==> config.mk <==
export PLATFORM = asap7
export DESIGN_NAME = argmax_stream
export DESIGN_NICKNAME = d
export VERILOG_FILES = /design/src/rtl/argmax_stream.sv
export SDC_FILE = /design/constraint.sdc
export NUM_CORES = 1
export LEC_CHECK = 0
export BUFFER_PORTS_ARGS = -buffer_cell BUFx4_ASAP7_75t_R
export CAP_MARGIN = 20
export CORE_UTILIZATION = 55
export CORNER = TC
export CTS_CLUSTER_DIAMETER = 30
export DETAILED_ROUTE_END_ITERATION = 8
export HOLD_SLACK_MARGIN = 8.0
export PLACE_DENSITY = 0.85
export RECOVER_POWER = 50
export SLEW_MARGIN = 25
export SYNTH_ARGS = -nofsm -noshare
export SYNTH_HDL_FRONTEND = slang
export SYNTH_SLANG_ARGS = --single-unit
==> constraint.sdc <==
# times in ps, capacitances in fF
create_clock -name clk -period 800 [get_ports clk]
set_clock_uncertainty 15 [all_clocks]
set_input_delay 40 -clock clk [delete_from_list [all_inputs] [get_ports clk]]
set_output_delay 40 -clock clk [all_outputs]
set_load 0.5 [all_outputs]
==> src/rtl/argmax_stream.sv <==
// Streaming argmax over NUM_CLASSES signed scores, one per beat.
// Define ARGMAX_TOP2_EN to add runner-up index/value and margin outputs.
module argmax_stream #(
  parameter int DATA_W      = 20,
  parameter int NUM_CLASSES = 10,
  parameter int IDX_W       = $clog2(NUM_CLASSES)
) (
  input  logic                     clk,
  input  logic                     rst_n,
  input  logic                     in_valid,
  output logic                     in_ready,
  input  logic signed [DATA_W-1:0] in_data,
  input  logic                     in_last,
  output logic                     out_valid,
  input  logic                     out_ready,
  output logic [IDX_W-1:0]         max_idx,
  output logic signed [DATA_W-1:0] max_val,
  output logic                     count_err
`ifdef ARGMAX_TOP2_EN
  ,
  output logic [IDX_W-1:0]         second_idx,
  output logic signed [DATA_W-1:0] second_val,
  output logic [DATA_W:0]          margin
`endif
);

  localparam logic [1:0] IDLE  = 2'd0;
  localparam logic [1:0] ACCUM = 2'd1;
  localparam logic [1:0] DONE  = 2'd2;

  localparam logic [IDX_W-1:0] LAST_K = IDX_W'(NUM_CLASSES - 1);
  localparam logic [IDX_W-1:0] ONE    = IDX_W'(1);

  logic [1:0]       state;
  logic [IDX_W-1:0] cnt;
  logic [IDX_W-1:0] k;
  logic             first;
  logic             accept;
  logic             terminal;
  logic             err;
  logic             gt_max;

  logic signed [DATA_W-1:0] upd_val;
  logic [IDX_W-1:0]         upd_idx;

  assign in_ready = rst_n && (state != DONE);
  assign accept   = in_valid && in_ready;
  assign first    = (state == IDLE);
  assign k        = first ? '0 : cnt;
  assign terminal = in_last || (k == LAST_K);
  // short frame (early last) or unmarked frame (no last at final slot)
  assign err      = in_last ^ (k == LAST_K);
  assign gt_max   = in_data > max_val;

  // next running maximum; strict compare keeps the lowest index on ties
  always_comb begin
    upd_val = max_val;
    upd_idx = max_idx;
    if (first) begin
      upd_val = in_data;
      upd_idx = '0;
    end else if (gt_max) begin
      upd_val = in_data;
      upd_idx = k;
    end
  end

`ifdef ARGMAX_TOP2_EN
  localparam logic signed [DATA_W-1:0] MIN_VAL =
    {1'b1, {(DATA_W-1){1'b0}}};

  logic signed [DATA_W-1:0] upd_sval;
  logic [IDX_W-1:0]         upd_sidx;

  // runner-up: displaced max, or any beat beating the current second
  always_comb begin
    upd_sval = second_val;
    upd_sidx = second_idx;
    if (first) begin
      upd_sval = MIN_VAL;
      upd_sidx = '0;
    end else if (gt_max) begin
      upd_sval = max_val;
      upd_sidx = max_idx;
    end else if (in_data > second_val) begin
      upd_sval = in_data;
      upd_sidx = k;
    end
  end

  // runner-up registers, updated on every accepted beat
  always_ff @(posedge clk or negedge rst_n) begin
    if (!rst_n) begin
      second_val <= '0;
      second_idx <= '0;
    end else if (accept) begin
      second_val <= upd_sval;
      second_idx <= upd_sidx;
    end
  end

  assign margin = {max_val[DATA_W-1], max_val}
                - {second_val[DATA_W-1], second_val};
`endif

  // frame FSM, beat counter and registered result
  always_ff @(posedge clk or negedge rst_n) begin
    if (!rst_n) begin
      state     <= IDLE;
      cnt       <= '0;
      out_valid <= 1'b0;
      max_idx   <= '0;
      max_val   <= '0;
      count_err <= 1'b0;
    end else begin
      case (state)
        IDLE, ACCUM: begin
          if (accept) begin
            max_val <= upd_val;
            max_idx <= upd_idx;
            if (terminal) begin
              state     <= DONE;
              out_valid <= 1'b1;
              count_err <= err;
              cnt       <= '0;
            end else begin
              state <= ACCUM;
              cnt   <= k + ONE;
            end
          end
        end
        DONE: begin
          if (out_ready) begin
            state     <= IDLE;
            out_valid <= 1'b0;
          end
        end
        default: begin
          state     <= IDLE;
          out_valid <= 1'b0;
        end
      endcase
    end
  end

endmodule

======== After elaboration in Yosys (flattened, before gate mapping) ========
Index checks and enable logic that the tools add are counted.
word-level totals
  memories ................................ 0
  bits in writable memories ............... 0
  output and inout bits ................... 27
  logic and storage cells ................. 41
  register bits after elaboration ......... 32
  latch bits .............................. 0
  bits of input ports ..................... 25
  bits in read-only memories .............. 0
operators by class
  bitwise logic cells ..................... 1
  $mul .................................... 0
  equality and inequality tests ........... 7
  magnitude comparators ................... 1
  divide/modulo/power cells ............... 0
  mux-type cells .......................... 14
  reductions and logical operators ........ 11
  add/subtract/negate cells ............... 1
  shifts and indexed selects .............. 0
operator list
  cell                                            number
  two-way mux 20 bit                              2
  greater-than comparator 20 bit                  1
  two-way mux 4 bit                               4
  AND reduction 3 bit                             3
  != test 2 bit (second input constant)           4
  two-way mux 2 bit                               3
  adder 4 x 1 -> 4 bit (second input constant)    1
  == test 4 bit (second input constant)           1
  case mux 2 bit (2 select lines)                 1
  AND reduction 2 bit                             2
  two-way mux 1 bit                               3
  == test 2 x 1 -> 1 bit (second input constant)  1
  == test 2 bit (second input constant)           1
  logical AND 1 bit                               2
  zero test 2 bit                                 1
  case mux 1 bit (2 select lines)                 1
  nonzero test 2 bit                              1
  OR reduction 2 bit                              1
  logical OR 1 bit                                1
  XOR 1 bit                                       1

======== Depth between registers and ports, before layout ========
Gate-level depths: netlist of run 1.
  depth in word-level cells ............... 7
  gate-level depth with buffers ........... 8
  gate-level depth less buffers ........... 7

======== Worst setup path after synthesis of run 1 ========
OpenSTA, ideal clock, no wires.
  path kind ............................... register -> register
  start ................................... reg max_val[9]
  end ..................................... reg max_idx[0]
  clock period less this slack ............ 342.2 ps
  arrival time ............................ 299.4 ps
  setup slack ............................. 457.8 ps
  buffers on the path ..................... 1
  library setup time ...................... 27.8 ps
  required time ........................... 757.2 ps
  stages on the path, launching flop included .. 9
  cells stage by stage .................... DFFASRHQNx1 > AO22x1 > OA211x2 > OA22x2 > OR3x2 > OR3x2 > BUFx6f > AND2x4 > OAI22x1
between the ends
  longest elaborated chain between the ends .. 3
RTL lines
  item                                  RTL line  text
  start: declaration                    17        output logic signed [DATA_W-1:0] max_val,
  start signal: assignment              119       max_val <= upd_val;
  greater-than comparator 20 bit        53        assign gt_max = in_data > max_val;
  nonzero test 2 bit (no source line)   -
  AND reduction 3 bit (no source line)  -
  end signal: assignment                120       max_idx <= upd_idx;
  end: declaration                      16        output logic [IDX_W-1:0] max_idx,
Every way passes these cells.
A chain may end at the register's enable or synchronous reset.

======== Final worst setup path of run 1 ========
  start ................................... reg max_val[9]
  end ..................................... reg max_val[14]
between the ends
  longest elaborated chain between the ends .. 3
RTL lines
  item                                  RTL line
  greater-than comparator 20 bit        53
  nonzero test 2 bit (no source line)   -
  AND reduction 3 bit (no source line)  -
Every way passes these cells.

==> results.toml, run 1 <==
[outcome]
status = "completed"

[timing]
fin_ws_ps = 389
finalSetupViolations = 0
finalCriticalPeriod_ps = 411
hold-worst-slack_ps = 13.1
hold_viol = 0
slew_headroom_pct = 56.6
worst_pin_slew_ps = 139
grt_setup_unrepaired = "false"
slew_viol_final = 0
fmax_mhz = 2430
final.setup.tns_ps = 0
post-route-period-util_pct = 51.4

[synthesis]
ys_ff_latch = 32
synthDistinctLibCells = 37
syn_inst = 219
yosysMostFrequentCell = "INVx1"
synth.largest_area_cell = "DFFASRHQNx1"
yosys_warnings = 1
netlist_area_um2 = 30.8
synth-main-ff-cell = "DFFASRHQNx1"
synth_top_area_share_pct = 39.4
synthTopCellsByCount = "33 x INVx1, 32 x DFFASRHQNx1, 22 x AND3x1"
synth_seq_area_share_pct = 39.4
syn_area_per_cell_um2 = 0.141
yosys-top-cells-area = "DFFASRHQNx1 39%, AO21x2 6.6%, AND3x1 6.2%"
ys_async_sr_fraction_pct = 100

[detailed_routing]
route.vias.total = 2348
drc = 0
m4_length_um = 56
finalWirelength_um = 580
route.layer.m2.wl_um = 206
wl_m3_um = 294
dr.pass1.iters = 3
ant_nets = 0
dr.first_iter.drc_count = 41
wire_per_inst_um = 1.62
via_per_inst = 6.54

[die]
fp.coreArea_um2 = 54.3
core.rowCount = 27
dieArea_um2 = 90.0
ios = 52
initial_core_util_pct = 56.7
die_h_um = 9.49
fp.dieW_um = 9.49

[grt]
grt_max_degree = 33
grt_pass1_vias = 2215
gr-usage-m2_pct = 18.2
grtUsagem3_pct = 16.4
grt_pass1_wl_um = 965
grt_usage_pct = 8.32
grt-ovfl-total = 0
use_m4_pct = 3.40
busiest_layer = "M2"

[job]
maxCapViolCount = 0

[placed_design]
place_congestion = 0.558
hpwl_um = 434
placed_cell_area_um2 = 37.9
place_ws_ps = 398
port_buffers = 51

[critical_path]
critPathArrivalTime_ps = 430
crit_type = "reg -> reg"
cp_max_fo = 22
ff2ff_path_depth = 7
required_ps = 819
critical_path.endpoint_type = "flip-flop"
cp-start-kind = "flip-flop"

[pwr]
ir_drop_v = 0.00141
p_int_mw = 0.158
p_leak_nw = 28.1
powerDensity_nw_per_um2 = 6140
power.share.clock_pct = 11.9
p_sw_mw = 0.0812
swShare_pct = 34.0
totalPowerFinal_mw = 0.239
p_seq_share_pct = 36.6
p_comb_share_pct = 51.5

[cts]
cts.sinks = 32
cts_resized = 0
clk_latency_ps = 50
cts_buffers = 5
clockBufferDepth = 2
cts_tree = "done"
clkTransAtPathRegs_ps = 30
root_buffer = "BUFx2"
cts_max_level = 2

[worst_hold_path]
worstHoldPathType = "in -> reg"
min_path_cells = 3

[cells_and_area]
fill_cells = 300
diodes = 0
areaGrowthSynthToFinish_pct = 26.2
fin_nets = 329
design_area_um2 = 38.9
drive_gt1_share_pct = 43.0
## flip-flops by register name (all words and copies together), names as in the netlist
name / flops
cnt: 4
max_val: 20
out_valid: 1
state: 2
max_idx: 4
count_err: 1
## cell type report
class / instances / area (um2) / share of cell area, %
inverter: 33 / 1.44 / 3.71
multi-input combinational: 145 / 16.2 / 41.6
clock buffer: 8 / 0.685 / 1.76
sequential: 32 / 12.1 / 31.2
tap: 54 / 1.57 / 4.05
tie: 32 / 1.40 / 3.60
timing repair buffer: 55 / 5.50 / 14.1
## cells by family (layout without fill, tap and decap cells)
kind of cell / Yosys count / count (layout) / synth area share [%]
XOR/XNOR: 15 / 15 / 7.81
flip-flops: 32 / 32 / 39.4
buffers and inverters: 41 / 96 / 8.04
AND/OR/NAND/NOR: 69 / 69 / 21.7
other: 1 / 32 / 0.142
AO/OA/AOI/OAI: 61 / 61 / 22.9
## final timing paths
check / from / endpoint / slack, ps
max: max_val[9] / max_val[14] / 389
min: in_data[16] / max_val[16] / 13
max reg2reg: max_val[9] / max_val[14] / 389
min reg2reg: out_valid / out_valid / 41
max in group asynchronous: rst_n / state[0] / 699
min in group asynchronous: rst_n / max_val[6] / 36
## critical path: stages (launching register included)
cell and delay [ps]:
DFFASRHQNx1 75, AO22x1 33, OA211x2 37, OA22x2 26, OR3x2 37, OR3x2 68, NAND2x2 61, AO21x2 36
## per-layer routing
layer / vias up / share of wire, %
M3: 142 / 51
M1: 899 / -
M7: - / 0
M2: 1269 / 36
M6: 0 / 0
M4: 38 / 9.7
M5: 0 / 4.0
## placed cells by master, fill, tap and decap left out, types with 2 or more instances in the layout
| cell type | instances |
|---|---|
| OA21x2 | 5 |
| INVx1 | 33 |
| OA211x2 | 6 |
| BUFx4 | 51 |
| AND5x1 | 5 |
| NAND2x1 | 5 |
| AOI21x1 | 2 |
| TIEHIx1 | 32 |
| OR5x1 | 2 |
| AO21x1 | 7 |
| OAI21x1 | 7 |
| DFFASRHQNx1 | 32 |
| NAND3x1 | 2 |
| OR2x4 | 2 |
| AO21x2 | 20 |
| XOR2x2 | 8 |
| NOR2x1 | 3 |
| AO22x1 | 4 |
| AND3x1 | 22 |
| OR2x2 | 8 |
| OR3x2 | 2 |
| AND2x2 | 4 |
| OR4x1 | 4 |
| OR3x1 | 6 |
| BUFx2 | 11 |
| XNOR2x2 | 7 |
| OAI22x1 | 4 |
| AOI22x1 | 2 |
## repair_timing
item / 4_1_cts / 5_1_grt
hold buffers: 3 / 1
hold endpoints to repair: 34 / 1
setup buffers: 0 / 0
## power groups by stage
stage                     Clock, mW  Combinational, mW  Sequential [mW]
after floorplan                   0             0.0872           0.0858
after global placement            0              0.122           0.0884
after detailed placement          0              0.122           0.0889
after CTS                    0.0285              0.124           0.0875
after global routing         0.0300              0.129           0.0894
final                        0.0284              0.123           0.0874
## through the flow
step | instances | util, %
floorplan | 250 | -
global placement | 347 | 69.8
detailed placement | 347 | 69.8
CTS | 358 | 71.5
global route | 359 | 71.6
finish | 359 | 71.6
Power figures use the tool's default switching activity.
==> inputs of run 2 (changes only) <==
- clock period: 800 -> 430 ps (I/O delays scaled with it)
==> run 2 against run 1 <==
Die area did not move; global-route usage rose by 0.66 points; final cell count rose by 8.1%; design area rose by 6.2%; via count rose by 6.0%; setup slack got worse by 350 ps; sequential share of layout area fell by 1.8 points; utilization rose by 4.4 points; critical path depth did not move.
==> results.toml, run 2 (synthesized netlist as in run 1, its figures left out) <==
[outcome]
status = "completed"

[cts]
cts_tree = "done"
postCtsSetupRepairBufs = 0
cts.sinks = 32
cts_buffers = 5
hold_buffers = 29
clk_latency_ps = 52
cts_max_level = 2
clockBufferDepth = 2
cts_resized = 0
root_buffer = "BUFx2"
clkTransAtPathRegs_ps = 32

[die]
fp.coreArea_um2 = 54.3
dieArea_um2 = 90.0
fp.dieW_um = 9.49
initial_core_util_pct = 56.7
die_h_um = 9.49
core.rowCount = 27
ios = 52

[placed_design]
port_buffers = 51
place_congestion = 0.580
placed_cell_area_um2 = 38.2
dp.cells = 350
hpwl_um = 457

[critical_path]
critical_path.endpoint_type = "flip-flop"
ff2ff_path_depth = 7
r2r_setup_slack_ps = 41
path_common_cell = "OR3x2"
rr_endpoint = "max_val[17]"
crit_type = "reg -> reg"
crit_cells = 7
crit_chain = "AO22x1 > OA211x2 > OA22x2 > OR3x2 > OR3x2 > NAND2x2 > AO21x2"
critPathArrivalTime_ps = 410
cpPeakStageDelay_ps = 75
cp_slowest_cell = "DFFASRHQNx1"
cp_top_family = "simple AND/OR/NAND/NOR gates"
path_buf_inv = 0
cp-start-kind = "flip-flop"
cp-startpoint = "max_val[9]"
required_ps = 450
cp_max_fo = 20
r2r-start = "max_val[9]"

[worst_hold_path]
worstHoldPathType = "in -> reg"
min_to = "max_val[14]"
hp-start = "in_data[14]"
min_path_cells = 4

[timing]
worst_pin_slew_ps = 154
slew_viol_final = 0
finalSetupViolations = 0
grt_setup_unrepaired = "false"
hold_viol = 0
slew_headroom_pct = 51.9
hold-worst-slack_ps = 10.4
finalCriticalPeriod_ps = 389
final.setup.tns_ps = 0
fmax_mhz = 2570
post-route-period-util_pct = 90.6

[pwr]
swShare_pct = 33.2
p_leak_nw = 30.7
p_comb_share_pct = 50.1
p_seq_share_pct = 34.9
totalPowerFinal_mw = 0.467
ir_drop_v = 0.00257
p_int_mw = 0.312
powerDensity_nw_per_um2 = 11300
power.share.clock_pct = 15.0
p_sw_mw = 0.155

[detailed_routing]
route.vias.total = 2489
via_per_inst = 6.41
drc = 0
wire_per_inst_um = 1.58
finalWirelength_um = 613
dr.first_iter.drc_count = 37
dr.pass1.iters = 4
ant_nets = 0

[cells_and_area]
design_area_um2 = 41.3
largest_register_ffs = 20
fill_cells = 249
fin_nets = 358
drive_gt1_share_pct = 47.9
mostFrequentLayoutCells = "51 x BUFx4, 36 x BUFx2, 33 x INVx1"
fin_cells = 388
reg_top3 = "max_val x20, cnt x4, max_idx x4"
areaGrowthSynthToFinish_pct = 34.0
top_register = "max_val"
layout_commonest_cell = "BUFx4"
diodes = 0

[grt]
grt_max_degree = 35
grt-ovfl-total = 0
grt_pass1_vias = 2408
grt_usage_pct = 8.99
grt_pass1_wl_um = 1040

[job]
maxCapViolCount = 0
==> run 2: cell types whose count changed in the layout (fill, tap and decap cells not counted) <==
cell | previous run | this run
BUFx2 | 11 | 36
BUFx3 | 0 | 2
BUFx10 | 0 | 2
==> run 2: power by group through the flow <==
stage               clock, mW  sequential, mW  combinational [mW]
floorplan                   0           0.160               0.162
global placement            0           0.164               0.228
detailed placement          0           0.166               0.230
CTS                    0.0698           0.163               0.235
global route           0.0727           0.166               0.246
finish                 0.0699           0.163               0.234
==> run 2: final cells by class <==
class	instances	area [um2]	area share, %
Tap cell	54	1.57	3.81
Timing Repair Buffer	84	7.64	18.5
Tie cell	32	1.40	3.39
Multi-Input combinational cell	145	16.2	39.1
Inverter	33	1.44	3.49
Sequential cell	32	12.1	29.4
Clock buffer	8	0.948	2.29
==> run 2: per-stage QoR <==
stage,util (%),setup WS [ps]
final,76.0,40.6
after global routing,76.0,32.7
after CTS,75.9,42.1
after detailed placement,70.3,47.2
after global placement,70.3,53.3
after floorplan,-,87.8
==> run 2: tightest hold or removal path: cells and delay by family <==
family | cells | cell delay [ps]
AOI/OAI and AO/OA | 1 | 20
and+or+nand+nor | 1 | 16
buffers and inverters | 2 | 40
==> run 2: worst max-delay path by stage <==
stage                  endpoint  slack (ps)
finish              max_val[17]          41
global route         max_val[1]          33
CTS                 max_val[17]          42
detailed placement  max_val[14]          47
global placement    max_val[15]          53
floorplan            max_idx[0]          88
==> run 2: layer usage <==
| layer | wire length, um | part of all wire, % | vias up | global-route usage, % |
|---|---|---|---|---|
| M5 | 32 | 5.2 | 0 | 3.60 |
| M7 | 0 | 0 | - | 0 |
| M4 | 68 | 11 | 39 | 3.12 |
| M1 | - | - | 957 | - |
| M2 | 210 | 34 | 1316 | 19.1 |
| M3 | 302 | 49 | 177 | 18.1 |
| M6 | 0 | 0 | 0 | 0 |
==> inputs of run 3 (changes only) <==
- PLACE_DENSITY: 0.85 -> 0.81
==> run 3 against run 2 <==
Critical path depth stayed put; power is 0.18% lower; via count is 2.8% lower; die area stayed put; combinational power hardly changed; utilization stayed put; final cell count stayed put; non-clock buffer count stayed put; sequential share of layout area stayed put; flip-flop and latch count stayed put.
==> results.toml, run 3 (synthesized netlist as in run 1, its figures left out) <==
[cts]
cts.sinks = 32
clkTransAtPathRegs_ps = 32
clk_latency_ps = 52
cts_buffers = 5
clockBufferDepth = 2
cts_resized = 0
root_buffer = "BUFx2"
cts_max_level = 2
cts_tree = "done"

[cells_and_area]
layout_commonest_cell = "BUFx4"
drive_gt1_share_pct = 47.9
mostFrequentLayoutCells = "51 x BUFx4, 36 x BUFx2, 33 x INVx1"
areaGrowthSynthToFinish_pct = 34.0
reg_top3 = "max_val x20, cnt x4, max_idx x4"
fin_cells = 388
top_register = "max_val"
diodes = 0
largest_register_ffs = 20
fill_cells = 278
fin_nets = 358

[die]
fp.dieW_um = 9.49
fp.coreArea_um2 = 54.3
initial_core_util_pct = 56.7
core.rowCount = 27
dieArea_um2 = 90.0
ios = 52
die_h_um = 9.49

[timing]
post-route-period-util_pct = 91.3
finalSetupViolations = 0
worst_pin_slew_ps = 151
hold_viol = 0
grt_setup_unrepaired = "false"
fmax_mhz = 2550
slew_viol_final = 0
finalCriticalPeriod_ps = 393
slew_headroom_pct = 52.7
final.setup.tns_ps = 0

[critical_path]
critPathArrivalTime_ps = 414
crit_type = "reg -> reg"
required_ps = 451
critical_path.endpoint_type = "flip-flop"
r2r_setup_slack_ps = 37
ff2ff_path_depth = 7
cp_max_fo = 20
cp-startpoint = "max_val[9]"
r2r-start = "max_val[9]"
setup.worst_path.end = "max_val[13]"
rr_endpoint = "max_val[13]"
cp-start-kind = "flip-flop"

[placed_design]
hpwl_um = 440
port_buffers = 51
dp.cells = 350
place_congestion = 0.539

[detailed_routing]
highest_layer = "M5"
route.vias.total = 2419
m4_length_um = 56
wl_m3_um = 311
dr.first_iter.drc_count = 29
wire_per_inst_um = 1.59
drc = 0
ant_nets = 0
route.layer.m2.wl_um = 216
via_per_inst = 6.23
dr.pass1.iters = 3
finalWirelength_um = 618

[grt]
grt_pass1_vias = 2384
grt_pass1_wl_um = 1030
grt_max_degree = 35
grt_usage_pct = 8.94
grt-ovfl-total = 0

[pwr]
ir_drop_v = 0.00251
powerDensity_nw_per_um2 = 11300
p_leak_nw = 30.7

[job]
maxCapViolCount = 0

[outcome]
status = "completed"

[worst_hold_path]
worstHoldPathType = "in -> reg"
hp-start = "in_data[16]"
==> run 3: area by class of cell <==
cell class,count,area [um2],area share [%]
flip-flops and latches,32,12.1,29.4
well taps,54,1.57,3.81
tie cells,32,1.40,3.39
clock buffers,8,0.948,2.29
repair buffers,84,7.64,18.5
inverters,33,1.44,3.49
multi-input cells,145,16.2,39.1
==> run 3: worst min path at each step <==
stage / slack, ps / cells after the start / to
3_5_place_dp: 39 / 3 / state[1]
4_1_cts: 9 / 4 / max_val[14]
5_1_grt: 9 / 4 / max_val[12]
6_report: 11 / 4 / max_val[16]
2_1_floorplan: -15 / 0 / cnt[0]
3_3_place_gp: 39 / 3 / state[1]
==> run 3: per-layer routing <==
| layer | vias to the layer above | global-route usage, % |
|---|---|---|
| M1 | 957 | - |
| M2 | 1304 | 18.1 |
| M3 | 119 | 18.4 |
| M4 | 39 | 3.40 |
| M5 | 0 | 3.69 |
| M6 | 0 | 0 |
| M7 | - | 0 |
==> run 3: per-stage QoR <==
stage | hold slack [ps] | utilization (%) | total power [mW] | area [um2] | setup WS (ps)
floorplan | -14.7 | - | 0.322 | 32.2 | 87.8
global placement | 39.2 | 70.3 | 0.392 | 38.2 | 47.0
detailed placement | 39.1 | 70.3 | 0.395 | 38.2 | 42.4
CTS | 8.69 | 75.9 | 0.467 | 41.2 | 38.3
global route | 8.79 | 76.0 | 0.484 | 41.3 | 26.8
finish | 10.7 | 76.0 | 0.466 | 41.3 | 37.2
==> run 3: worst max-delay path: stages (launching register included) <==
cell	delay (ps)
DFFASRHQNx1	75
AO22x1	33
OA211x2	36
OA22x2	27
OR3x2	37
OR3x2	59
NAND2x2	57
AO21x2	36
==> run 3: what timing repair did <==
action	in CTS	in global routing
hold buffers	29	1
setup buffers	0	0
hold endpoints to repair	59	1
==> run 3: power by group <==
part | switching (mW) | total, mW | internal, mW
clock network | 0.0306 | 0.0695 | 0.0389
registers | 0.0389 | 0.163 | 0.124
logic | 0.0846 | 0.234 | 0.149
